File: src/rtl/jtdd_shared_arb.sv
// jtdd_shared_arb: registered grant FSM sharing the 512-byte RAM between main CPU and MCU.
// Optional build macro JTDD_ARB_FAIR_EN bounds how long a holder keeps the grant under contention.
module jtdd_shared_arb #(
    parameter int MAX_HOLD = 16,
    parameter int HW       = 5
) (
    input  logic       clk,
    input  logic       rst,
    input  logic       cen,
    input  logic       mcu_haltn,
    input  logic       cpu_req,
    input  logic       cpu_wrn,
    input  logic [8:0] cpu_addr,
    input  logic [7:0] cpu_dout,
    output logic       cpu_wait,
    output logic       cpu_rd_valid,
    input  logic       mcu_req,
    input  logic       mcu_wrn,
    input  logic [8:0] mcu_addr,
    input  logic [7:0] mcu_dout,
    output logic       mcu_wait,
    output logic       mcu_rd_valid,
    output logic [8:0] ram_addr,
    output logic [7:0] ram_din,
    output logic       ram_we
);
    typedef enum logic [1:0] {IDLE, GNT_CPU, GNT_MCU} state_t;

    state_t state, state_nxt;
    logic   last;
    logic   mreq;
    logic   cpu_gnt;
    logic   mcu_gnt;
    logic   expired;

    if (2**HW <= MAX_HOLD) begin : g_hw_check
        $error("HW too narrow to hold MAX_HOLD");
    end

    assign mreq    = mcu_req & mcu_haltn;
    assign cpu_gnt = state == GNT_CPU;
    assign mcu_gnt = state == GNT_MCU;

`ifdef JTDD_ARB_FAIR_EN
    logic [HW-1:0] hold;
    logic          contended;

    assign expired   = hold >= HW'(MAX_HOLD);
    assign contended = (cpu_gnt & mreq) | (mcu_gnt & cpu_req);

    // Hold counter: restarts with every grant change, counts contended cen cycles and stops at MAX_HOLD
    always_ff @(posedge clk or posedge rst) begin
        if (rst)
            hold <= '0;
        else if (cen)
            hold <= state_nxt != state ? '0 : hold + HW'(contended & ~expired);
    end
`else
    assign expired = 1'b0;
`endif

    // Next grant: round-robin tie break from IDLE, direct handover when the holder releases or expires
    always_comb begin
        state_nxt = state;
        case (state)
            IDLE:    state_nxt = cpu_req & mreq ? (last ? GNT_CPU : GNT_MCU) :
                                 cpu_req ? GNT_CPU : mreq ? GNT_MCU : IDLE;
            GNT_CPU: if (~cpu_req | (expired & mreq)) state_nxt = mreq ? GNT_MCU : IDLE;
            GNT_MCU: if (~mreq | (expired & cpu_req)) state_nxt = cpu_req ? GNT_CPU : IDLE;
            default: state_nxt = IDLE;
        endcase
    end

    // Grant register and last-granted side (0 = CPU, 1 = MCU), both advanced only on cen
    always_ff @(posedge clk or posedge rst) begin
        if (rst) begin
            state <= IDLE;
            last  <= 1'b0;
        end else if (cen) begin
            state <= state_nxt;
            if (state != IDLE && state_nxt != state)
                last <= mcu_gnt;
        end
    end

    // Read data is valid the cycle after a granted read is presented on a cen cycle
    always_ff @(posedge clk or posedge rst) begin
        if (rst) begin
            cpu_rd_valid <= 1'b0;
            mcu_rd_valid <= 1'b0;
        end else begin
            cpu_rd_valid <= cen & cpu_gnt & cpu_req & cpu_wrn;
            mcu_rd_valid <= cen & mcu_gnt & mreq & mcu_wrn;
        end
    end

    // RAM bus follows the granted side (CPU when idle); waits stall any ungranted request
    always_comb begin
        ram_addr = mcu_gnt ? mcu_addr : cpu_addr;
        ram_din  = mcu_gnt ? mcu_dout : cpu_dout;
        ram_we   = cen & ((cpu_gnt & cpu_req & ~cpu_wrn) | (mcu_gnt & mreq & ~mcu_wrn));
        cpu_wait = cpu_req & ~cpu_gnt;
        mcu_wait = mcu_req & ~mcu_gnt;
    end
endmodule

File: config.mk
export PLATFORM = asap7
export DESIGN_NAME = jtdd_shared_arb
export DESIGN_NICKNAME = d
export VERILOG_FILES = /design/src/rtl/jtdd_shared_arb.sv
export SDC_FILE = /design/constraint.sdc
export NUM_CORES = 1
export LEC_CHECK = 0
export BUFFER_PORTS_ARGS = -buffer_cell BUFx2_ASAP7_75t_R
export CAP_MARGIN = 20
export CORE_MARGIN = 1.5
export CORE_UTILIZATION = 40
export CORNER = BC
export DETAILED_ROUTE_END_ITERATION = 16
export PLACE_DENSITY = 0.93
export RECOVER_POWER = 100
export REMOVE_ABC_BUFFERS = 1
export SLEW_MARGIN = 20
export SYNTH_ARGS = -nofsm -noshare
export SYNTH_HDL_FRONTEND = slang
export SYNTH_SLANG_ARGS = --single-unit
File: constraint.sdc
# times in ps, capacitances in fF
create_clock -name clk -period 236 [get_ports clk]
set_input_delay 47.2 -clock clk [delete_from_list [all_inputs] [get_ports clk]]
set_output_delay 47.2 -clock clk [all_outputs]
set_load 0.5 [all_outputs]
* After elaboration in Yosys (flattened, before gate mapping)
Cells that the tools add are included. Widths: inputs -> output; s select.
Word-level totals: bits in registers 5, output and inout bits 22, word-level logic and storage cells 41
Operators by class: equal/unequal tests 3, mux-type cells 10, bitwise gates (word level) 20, reductions and logical operators 4
Operator list (count):
- $and 1x1->1 | 15
- $mux 2 | 6
- $mux 9 | 1
- $mux 8 | 1
- $pmux 2 s3 | 1
- $not 1->1 | 4
- $eq 2x1->1 const B | 1
- $eq 2x2->1 const B | 1
- $logic_not 2->1 | 1
- $ne 2x2->1 | 1
- $reduce_and 2->1 | 1
- $reduce_bool 2->1 | 1
- $logic_and 1x1->1 | 1
- $mux 1 | 1
- $or 1x1->1 | 1

* Longest topological paths before layout
Gate-level depths: netlist of run 1.
word-level depth 8, mapped depth 4, mapped depth without buffers 3

* Worst setup path before layout of run 1
No wires, ideal clock.
path type reg2out, from register state[1], to output ram_we, arrival 117.0 ps, path slack 71.8 ps, cell stages (with the launch flop) 5, buffers on the path 1, cells stage by stage DFFASRHQNx1 INVx4 BUFx12f NOR2x2 AO33x2
On the way: longest elaborated chain between the ends 5, elaborated cells on any way between the ends 8, classes of those cells eq/ne (2); bitwise (6)
RTL lines:
- from (decl) | line 29 | state_t state, state_nxt;
- from (signal assigned) | line 80 | state <= state_nxt;
- $eq 2x1->1 or $eq 2x2->1 (tied branches) | line 41, 42
- $and 1x1->1 (2 in a row) | line 101 | ram_we = cen & ((cpu_gnt & cpu_req & ~cpu_wrn) | (mcu_gnt & mreq & ~mcu_wrn));
- $or 1x1->1 * | line 101
- $and 1x1->1 * | line 101
- to (decl) | line 25 | output logic ram_we
Mark *: on every way between the ends. The rest lies on a longest branch, timed or not.

* Final worst setup path of run 1
Ends and elaborated chain as after synthesis.

==> qor_table.md, run 1 <==
| Metric | Value |
| --- | --- |
| Reg2Reg Capture Point | mcu_rd_valid |
| Final net count | 187 |
| Clock Sinks | 5 |
| Part of the Yosys area used for sequential elements | 22.5% |
| Largest area contributor in the synthesized netlist | DFFASRHQNx1_ASAP7_75t_R |
| Area share of the largest cell type after synthesis | 22.5% |
| Unrepaired setup endpoints after global routing | no |
| Post-Place Worst Slack | 32.7 ps |
| Footprint of the multi-input gates | 5.29 um^2 |
| Overflow left after global routing | 0 |
| Final-report max-slew violation count | 0 |
| Placer Congestion | 0.546 |
| Number of flip-flops and latches in the synthesized netlist | 5 |
| Worst setup margin | 7.55 ps |
| Starting utilization of the core area | 43.0% |
| Leakage | 0.00740 uW |
| Max_cap viols | 0 |
| Cell count after synthesis | 74 |
| Post-layout min period | 228 ps |
| Commonest cells post-synth | AND3x1_ASAP7_75t_R, AO21x1_ASAP7_75t_R, INVx1_ASAP7_75t_R, DFFASRHQNx1_ASAP7_75t_R, AO21x2_ASAP7_75t_R |
| Worst Setup Start Kind | flip-flop |
| Dominant cell by count in the synthesized netlist | AND3x1_ASAP7_75t_R |
| Outcome | finished clean |
| Number of vias after detailed routing | 1011 |
| Number of buffers inserted by hold repair at cts | 0 |
| TritonRoute pass-1 iters | 3 |
| Actual slew at the worst max-slew pin | 51.1 ps |
| Pwr/cell area | 16800 nW/um^2 |
| First-pass GRT wire length | 477 um |
| Post-DR vias/cell | 5.74 |
| Adder-Cell Fraction of Synth Area | 0% |
| Share of synthesized registers carrying an async set or reset | 100% |
| Synthesized-area fraction occupied by and/or/nand/nor cells | 30.6% |
| Initial DRC Count | 47 |
| Depth of the worst register-to-register path | 3 |
| Clock tree from TritonCTS | done |
| Capturing element type of the critical path | output pin |
| Vias in the first global route | 1016 |
| Die area | 57.6 um^2 |
| Worst path required time | 189 ps |
| Post-Syn Area | 8.43 um^2 |
| Critical Path Fanout Max | 22 |
| Fraction of final layout cells with drive strength greater than 1 | 58.3% |
| Dominant combinational cell family by area after synthesis | compound AO/OA/AOI/OAI gates |
| Tot GR Track Use | 6.48% |
| Yosys warnings | 1 |
| Floorplan die height | 7.59 um |
| Setup TNS | 0 ps |
| Count of boundary I/O pins | 64 |
| Relative slew slack | 84.0% |
| Final count of hold timing violations | 0 |
| Worst reg2reg startpoint | state[1] |
| Clock Path Buffers | 2 |
| Post-placement cell count | 169 |
| Mapped Avg Cell Area | 0.114 um^2 |
| Area share of xor/xnor cells in the synthesized design | 0% |
| Source-to-sink clock delay at the later pin of the worst-skew pair | 26 ps |
| DRC errors left | 0 |
| Maximum clock skew at final layout | 1.18 ps |
| Final period utilization | 96.8% |
| # setup viols final | 0 |
| Top cells by area in the synthesized netlist | DFFASRHQNx1_ASAP7_75t_R, AND3x1_ASAP7_75t_R, AO21x1_ASAP7_75t_R |
| Path type of the worst min-delay path | primary input to async pin |
| H-Tree Depth | 1 |
| Core area | 19.6 um^2 |
| Critical Path AT | 181 ps |
| Number of distinct library cells after synthesis | 23 |
| Fmax | 4380 MHz |
| Finished Layout Cells | 176 |
| Critical path start-end classification | flip-flop to output pin |
| Cts bufs inserted | 3 |
| IR drop worst, VDD | 0.00551 V |
| Clock edge transition at the registers on the reported setup and hold paths | 9 ps |
| Routed wire length | 310 um |
| Most common flop cell mapped by yosys | DFFASRHQNx1_ASAP7_75t_R |
| Worst reg2reg setup slack | 84 ps |
| Area growth from synthesis to final layout | 68.7% |
| Average wire per standard cell | 1.76 um |
| Fillcell total | 101 |
| Half-perimeter wire length after detailed placement | 275 um |
| Horiz. Die Dim | 7.59 um |
| Compound-cell area share of the yosys netlist | 32.2% |
| Placement row count | 16 |
| Count of input and output buffers | 63 |
| Maximum number of pins on one net before global-route repair | 23 |
| Area of all sequential standard cells | 1.90 um^2 |
| Number of antenna cells inserted | 0 |
| Detail Route Antenna Nets | 0 |
| Buffer type at the clock tree root | BUFx2_ASAP7_75t_R |
[how the worst max path moves through the flow]
| stage | endpoint | slack, ps | startpoint | depth (start not counted) |
|---|---|---|---|---|
| 5_1_grt | ram_we | 3 | state[1] | 4 |
| 3_3_place_gp | ram_din[4] | 37 | state[0] | 3 |
| 6_report | ram_we | 8 | state[1] | 4 |
| 3_5_place_dp | ram_din[1] | 33 | state[0] | 3 |
| 2_1_floorplan | ram_din[1] | 34 | state[0] | 2 |
| 4_1_cts | ram_din[1] | 4 | state[0] | 3 |
[through the flow]
stage               hold slack (ps)  utilization, %  power, uW  area, um^2
floorplan                      45.0               -        128        7.84
global placement               53.0            69.1        184        13.5
detailed placement             53.5            69.1        187        13.5
CTS                            24.6            70.6        222        13.8
global route                   25.0            72.5        248        14.2
finish                         24.5            72.5        239        14.2
[critical path, cell delays in order (launching register included)]
cell	delay (ps)
DFFASRHQNx1_ASAP7_75t_R	54
INVx4_ASAP7_75t_R	26
AND4x1_ASAP7_75t_R	33
AO33x2_ASAP7_75t_R	23
BUFx2_ASAP7_75t_R	13
[report_power, final]
group	switching [uW]	total (uW)	internal, uW	leakage [uW]
logic	72.9	162	89.0	0.00668
registers	5.66	41.7	36.0	0.000549
clock network	12.8	35.0	22.2	0.000174
total	91.3	239	147	0.00740
[cells in the final DEF, fill, tap and decap left out]
master                    n
AND2x2_ASAP7_75t_R        2
AND3x1_ASAP7_75t_R       20
AND4x1_ASAP7_75t_R        1
AO21x1_ASAP7_75t_R       14
AO21x2_ASAP7_75t_R        4
AO221x1_ASAP7_75t_R       2
AO22x1_ASAP7_75t_R        2
AO22x2_ASAP7_75t_R        1
AO31x2_ASAP7_75t_R        1
AO33x2_ASAP7_75t_R        1
BUFx2_ASAP7_75t_R        67
BUFx3_ASAP7_75t_R         3
BUFx6f_ASAP7_75t_R        2
DFFASRHQNx1_ASAP7_75t_R   5
INVx1_ASAP7_75t_R         8
INVx4_ASAP7_75t_R         1
NAND2x1_ASAP7_75t_R       1
NAND2x2_ASAP7_75t_R       1
NOR2x1_ASAP7_75t_R        2
NOR2x2_ASAP7_75t_R        1
TIEHIx1_ASAP7_75t_R       5
[state kept, by name, summed over array words and instances (netlist names)]
register and cells:
cpu_rd_valid 1, last 1, mcu_rd_valid 1, state 2
[metal layers]
metal  part of all wire (%)  GRT usage [%]  routed length (um)
M7                        0              0                   0
M6                        0              0                   0
M5                      7.7           2.46                  24
M4                       21           6.98                  65
M3                       45           12.8                 139
M2                       26           9.89                  80
[cells by family after synthesis]
family                 after synthesis
buffers and inverters               15
other                                1
and+or+nand+nor                     28
DFF                                  5
AOI/OAI and AO/OA                   25
[repair_timing]
action | 4_1_cts | 5_1_grt
endpoints found under the hold margin | 0 | 0
resized for setup | 0 | 0
endpoints found under the setup margin | 0 | 15
setup buffers | 0 | 3
[cell type report]
type                            instances  area share (%)
Multi-Input combinational cell         53            37.2
Timing Repair Buffer                   68            36.2
Sequential cell                         5            13.3
Tap cell                               32            6.56
Inverter                                9            3.08
Clock buffer                            4            2.05
Tie cell                                5            1.54
Power figures use the tool's default switching activity.
==> inputs of run 2 (changes only) <==
ABC_AREA = 1   (was not set)
PLACE_DENSITY = 0.92   (was 0.93)
==> run 2 against run 1 <==
Net effect: sequential power down 18%; setup slack gained 3.4 ps; via count increased by 1.2%; clock skew barely moved; design area grew 1.2%; area after synthesis increased by 6.6%; maximum frequency rose by 1.5%; sequential share of layout area fell by 0.16 points; utilization shrank 5.8 points; die area increased by 3.9%.
==> qor_table.md, run 2 <==
| Metric | Value | Change |
| --- | --- | --- |
| Highest-delay cell along the critical path | DFFASRHQNx1_ASAP7_75t_R |  |
| Commonest cells post-synth | AO21x1_ASAP7_75t_R, AND3x1_ASAP7_75t_R, INVx1_ASAP7_75t_R, DFFASRHQNx1_ASAP7_75t_R |  |
| Count of boundary I/O pins | 64 | unchanged |
| Critical Path Fanout Max | 18 | -18% |
| Worst setup margin | 10.9 ps | +3.39 ps |
| Starting utilization of the core area | 41.6% | -1.4 points |
| Path type of the worst min-delay path | primary input to async pin |  |
| Total setup buffers inserted after CTS | 0 | unchanged |
| Placer Congestion | 0.537 | -1.6% |
| Area growth from synthesis to final layout | 60.2% |  |
| Most flops, register | state |  |
| Pwr/cell area | 12000 nW/um^2 | -28% |
| Most frequent standard cell in the layout excluding fill and tap cells | BUFx2_ASAP7_75t_R |  |
| Source-to-sink clock delay at the later pin of the worst-skew pair | 26 ps | about the same |
| Maximum clock skew at final layout | 1.15 ps | -0.0315 ps |
| Number of buffers inserted by hold repair at cts | 0 | unchanged |
| Worst path buffer plus inverter count | 2 | unchanged |
| First-pass GRT wire length | 454 um | -4.8% |
| Delay of the slowest cell on the worst path | 66 ps | +12 ps |
| Clock tree from TritonCTS | done |  |
| # setup viols final | 0 | unchanged |
| Worst Setup Start Kind | flip-flop |  |
| Area share of the largest cell type after synthesis | 21.4% | -1.1 points |
| Share of the core filled with cells | 66.7% | -5.8 points |
| Commonest cells after routing, fill and taps aside | BUFx2_ASAP7_75t_R, AO21x1_ASAP7_75t_R, AND3x1_ASAP7_75t_R |  |
| Clock Path Buffers | 2 | unchanged |
| Final net count | 195 | +4.3% |
| Clock edge transition at the registers on the reported setup and hold paths | 9 ps | about the same |
| Core area | 21.6 um^2 | +10% |
| Critical Path AT | 178 ps | -3 ps |
| DRC errors left | 0 | unchanged |
| Half-perimeter wire length after detailed placement | 260 um | -5.5% |
| Count of input and output buffers | 63 | unchanged |
| Number of distinct library cells after synthesis | 20 | -13% |
| Post-Place Worst Slack | 41.5 ps | +8.85 ps |
| Maximum number of pins on one net before global-route repair | 24 | +4.3% |
| Cell count after synthesis | 87 | +18% |
| Die area | 59.9 um^2 | +3.9% |
| Buffer type at the clock tree root | BUFx2_ASAP7_75t_R |  |
| Routed wire length | 296 um | -4.5% |
| Clock Sinks | 5 | unchanged |
| Hold WS | 24.3 ps | -0.199 ps |
| Final count of hold timing violations | 0 | unchanged |
| Initial DRC Count | 9 | -81% |
| Worst reg2reg setup slack | 52 ps | -32 ps |
| Number of vias after detailed routing | 1023 | +1.2% |
| Average wire per standard cell | 1.59 um | -9.6% |
| Post-Syn Area | 8.98 um^2 | +6.6% |
| Setup TNS | 0 ps | unchanged |
| Mapped Avg Cell Area | 0.103 um^2 | -9.4% |
| Final period utilization | 95.4% | -1.4 points |
| Dominant cell by count in the synthesized netlist | AO21x1_ASAP7_75t_R |  |
| Total M3 wirelength after detailed routing | 116 um | -17% |
| Final-report max-slew violation count | 0 | unchanged |
| Worst reg2reg startpoint | state[1] |  |
| Placement row count | 17 | +1 |
| Outcome | finished clean |  |
| Top cells by area in the synthesized netlist | AO21x1_ASAP7_75t_R, DFFASRHQNx1_ASAP7_75t_R, AND3x1_ASAP7_75t_R |  |
| Critical Path, Cell by Cell | NOR2x1 -> INVx2 -> AO21x1 -> BUFx2 |  |
| Tot GR Track Use | 5.90% | -0.58 points |
| Floorplan die height | 7.74 um | +1.9% |
| IR drop worst, VDD | 0.00339 V | -38% |
| Dpl cell area | 14.2 um^2 | +4.5% |
| Horiz. Die Dim | 7.74 um | +1.9% |
| Share of synthesized registers carrying an async set or reset | 100% | unchanged |
| Post-DR vias/cell | 5.50 | -4.3% |
| Actual slew at the worst max-slew pin | 64.5 ps | +13.4 ps |
| Leakage | 0.00749 uW | +1.1% |
| Number of flip-flops and latches in the synthesized netlist | 5 | unchanged |
| Worst path required time | 189 ps | about the same |
| Vias in the first global route | 1021 | +0.49% |
| Max_cap viols | 0 | unchanged |
| Relative slew slack | 79.8% | -4.2 points |
| Yosys warnings | 1 | unchanged |
| Cts bufs inserted | 3 | unchanged |
| Post_cts resized | 0 | unchanged |
| Flip-flop count of the largest register after layout | 2 | unchanged |
| M4 wire len | 46 um | -29% |
| Critical path start-end classification | flip-flop to output pin |  |
| H-Tree Depth | 1 | unchanged |
| Final instance area | 14.4 um^2 | +1.2% |
| Largest area contributor in the synthesized netlist | AO21x1_ASAP7_75t_R |  |
| Family of cells with the greatest summed delay on the critical path | flip-flops |  |
| Fillcell total | 144 | +43% |
| Fmax | 4440 MHz | +1.5% |
| Most common flop cell mapped by yosys | DFFASRHQNx1_ASAP7_75t_R |  |
| Worst Setup SP | state[1] |  |
| Number of antenna cells inserted | 0 | unchanged |
| Post-layout min period | 225 ps | -3.39 ps |
| TritonRoute pass-1 iters | 2 | -1 |
| Detail Route Antenna Nets | 0 | unchanged |
| Capturing element type of the critical path | output pin |  |
| Part of the Yosys area used for sequential elements | 21.1% | -1.4 points |
| Overflow left after global routing | 0 | unchanged |
| WL M2 | 93 um | +16% |
| Unrepaired setup endpoints after global routing | no |  |
| Fraction of final layout cells with drive strength greater than 1 | 52.0% | -6.4 points |
## run 2: layout make-up
type | instances | area [um^2] | share of cell area, %
tie cells | 5 | 0.219 | 1.52
flip-flops and latches | 5 | 1.90 | 13.2
clock buffers | 4 | 0.292 | 2.03
well taps | 34 | 0.991 | 6.89
inverters | 14 | 0.729 | 5.07
repair buffers | 64 | 4.68 | 32.5
multi-input cells | 60 | 5.58 | 38.8
## run 2: logic make-up after synthesis
family	after synthesis	synth area share [%]
AOI/OAI and AO/OA	31	33.0
buffers and inverters	21	15.6
DFF	5	21.1
other	1	0.487
and+or+nand+nor	29	29.9
## run 2: per-stage QoR
step,total power [uW],std cells
6_report,173,186
5_1_grt,181,186
4_1_cts,174,186
3_5_place_dp,139,182
3_3_place_gp,138,182
2_1_floorplan,97.5,84
## run 2: final timing paths
kind / to / cells after the start
max in group asynchronous: cpu_rd_valid / 2
hold reg to reg: last / 3
setup / recovery: ram_din[3] / 4
setup reg to reg: last / 6
min in group clk: cpu_rd_valid / 2
hold / removal: state[1] / 2
## run 2: per-layer routing
metal | global-route usage, % | part of all wire (%) | up-vias
M7 | 0 | 0 | -
M6 | 0 | 0 | 0
M2 | 9.85 | 31 | 491
M5 | 3.99 | 14 | 0
M3 | 10.9 | 39 | 82
M1 | - | - | 417
M4 | 4.55 | 16 | 33
## run 2: report_power, final
| group | switching, uW | total, uW | internal, uW |
|---|---|---|---|
| Clock | 13.3 | 35.5 | 22.2 |
| Sequential | 5.98 | 34.4 | 28.4 |
| Combinational | 48.8 | 103 | 54.3 |
==> inputs of run 3 (changes only) <==
BUFFER_PORTS_ARGS = -buffer_cell BUFx4_ASAP7_75t_R   (was -buffer_cell BUFx2_ASAP7_75t_R)
PLACE_DENSITY = not set   (was 0.92)
PLACE_DENSITY_LB_ADDON = 0.05   (was not set)
==> run 3 against run 2 <==
Net effect: clock power up 3%; worst hold slack gained 5.1 ps; die area did not move; setup slack lost 3.8 ps; non-clock buffer count is the same; sequential cell count unchanged; global-route usage rose by 0.17 points.
==> qor_table.md, run 3 (synthesis gave the netlist of run 2 again) <==
| Metric | Value | Change |
| --- | --- | --- |
| Outcome | finished clean |  |
| Commonest cells after routing, fill and taps aside | BUFx4_ASAP7_75t_R, AO21x1_ASAP7_75t_R, AND3x1_ASAP7_75t_R |  |
| Half-perimeter wire length after detailed placement | 261 um | +0.38% |
| Leakage | 0.00952 uW | +27% |
| Worst Setup SP | state[1] |  |
| Most frequent standard cell in the layout excluding fill and tap cells | BUFx4_ASAP7_75t_R |  |
| H-Tree Depth | 1 | unchanged |
| Final period utilization | 97.0% | +1.6 points |
| Total setup buffers inserted after CTS | 0 | unchanged |
| Average wire per standard cell | 1.62 um | +2.0% |
| Maximum number of pins on one net before global-route repair | 24 | unchanged |
| Die area | 59.9 um^2 | unchanged |
| Source-to-sink clock delay at the later pin of the worst-skew pair | 27 ps | about the same |
| Post-DR vias/cell | 5.59 | +1.6% |
| Finished Layout Cells | 186 | unchanged |
| Critical Path AT | 182 ps | +4 ps |
| Hold WS | 29.4 ps | +5.06 ps |
| # setup viols final | 0 | unchanged |
| DRC errors left | 0 | unchanged |
| Final-report max-slew violation count | 0 | unchanged |
| Routed wire length | 302 um | +2.0% |
| Initial DRC Count | 41 | +32 |
| Count of boundary I/O pins | 64 | unchanged |
| Placer Congestion | 0.489 | -9.0% |
| Worst Setup Start Kind | flip-flop |  |
| Clock Path Buffers | 2 | unchanged |
| Worst reg2reg startpoint | state[1] |  |
| Post-placement cell count | 182 | unchanged |
| Cts bufs inserted | 3 | unchanged |
| IR drop worst, VDD | 0.00356 V | +4.8% |
| Fmax | 4370 MHz | -1.7% |
| Final net count | 195 | unchanged |
| Area growth from synthesis to final layout | 80.7% |  |
| Unrepaired setup endpoints after global routing | no |  |
| Clock Sinks | 5 | unchanged |
| Setup TNS | 0 ps | unchanged |
| Number of buffers inserted by hold repair at cts | 0 | unchanged |
| Number of vias after detailed routing | 1039 | +1.6% |
| Capturing element type of the critical path | output pin |  |
| Detail Route Antenna Nets | 0 | unchanged |
| Starting utilization of the core area | 41.6% | unchanged |
| Relative slew slack | 80.1% | +0.29 points |
| Vias in the first global route | 1018 | -0.29% |
| Buffer type at the clock tree root | BUFx2_ASAP7_75t_R |  |
| Max_cap viols | 0 | unchanged |
| Post_cts resized | 0 | unchanged |
| Floorplan die height | 7.74 um | unchanged |
| Post-layout min period | 229 ps | +3.85 ps |
| Tot GR Track Use | 6.07% | +0.17 points |
| TritonRoute pass-1 iters | 2 | unchanged |
| Actual slew at the worst max-slew pin | 63.6 ps | -0.938 ps |
| Core area | 21.6 um^2 | unchanged |
| Fraction of final layout cells with drive strength greater than 1 | 52.0% | unchanged |
| Path type of the worst min-delay path | primary input to async pin |  |
| Placement row count | 17 | unchanged |
| Clock tree from TritonCTS | done |  |
| Final count of hold timing violations | 0 | unchanged |
| Critical Path Fanout Max | 18 | unchanged |
| Pwr/cell area | 11900 nW/um^2 | -0.86% |
| Flip-flop count of the largest register after layout | 2 | unchanged |
| Overflow left after global routing | 0 | unchanged |
| Worst path required time | 189 ps | about the same |
| Most flops, register | state |  |
| Clock edge transition at the registers on the reported setup and hold paths | 9 ps | about the same |
| Depth of the worst register-to-register path | 6 | unchanged |
| Number of antenna cells inserted | 0 | unchanged |
| Horiz. Die Dim | 7.74 um | unchanged |
| Critical path start-end classification | flip-flop to output pin |  |
| First-pass GRT wire length | 464 um | +2.2% |
| Count of input and output buffers | 63 | unchanged |
| Maximum clock skew at final layout | 1.01 ps | -0.142 ps |
==> run 3: cell count changes in the layout (fill, tap and decap cells not counted) <==
cell               delta
BUFx2_ASAP7_75t_R    -63
BUFx4_ASAP7_75t_R    +63
==> run 3: stage by stage <==
stage	util (%)	worst slack (ps)	total power [uW]	cell area [um^2]
2_1_floorplan	-	25.1	97.5	8.49
3_3_place_gp	74.2	40.0	158	16.0
3_5_place_dp	74.2	38.2	159	16.0
4_1_cts	75.5	8.21	195	16.3
5_1_grt	75.3	2.52	201	16.2
6_report	75.3	7.09	193	16.2
==> run 3: metal layers <==
metal  wire length [um]  global-route usage [%]  up-vias  share of wire, %
M1                    -                       -      417                 -
M2                   99                    12.1      497                33
M3                  124                    11.3       83                41
M4                   36                    2.87       42                12
M5                   42                    3.56        0                14
M6                    0                       0        0                 0
M7                    0                       0        -                 0
==> run 3: power breakdown <==
group	internal, uW	switching (uW)	total [uW]
combinational	73.8	48.4	122
clock	22.2	14.2	36.4
sequential	28.4	6.30	34.7
total	124	69.0	193
==> run 3: worst max-delay path, stage by stage (launching register included) <==
cell                     delay, ps
DFFASRHQNx1_ASAP7_75t_R         66
NOR2x1_ASAP7_75t_R              23
INVx2_ASAP7_75t_R               27
AO21x1_ASAP7_75t_R              19
BUFx4_ASAP7_75t_R               17
==> run 3: path summary, 6_finish.rpt <==
check	end	slack, ps
hold reg to reg	last	62
hold / removal	cpu_rd_valid	29
max in group asynchronous	last	197
min in group clk	mcu_rd_valid	38
setup reg to reg	last	56
setup / recovery	ram_din[3]	7
==> run 3: area by class of cell <==
type                    count  area, um^2
clock buffers               4       0.292
multi-input cells          60        5.58
fillers                   140        5.34
repair buffers             64        6.52
tie cells                   5       0.219
well taps                  34       0.991
inverters                  14       0.729
flip-flops and latches      5        1.90
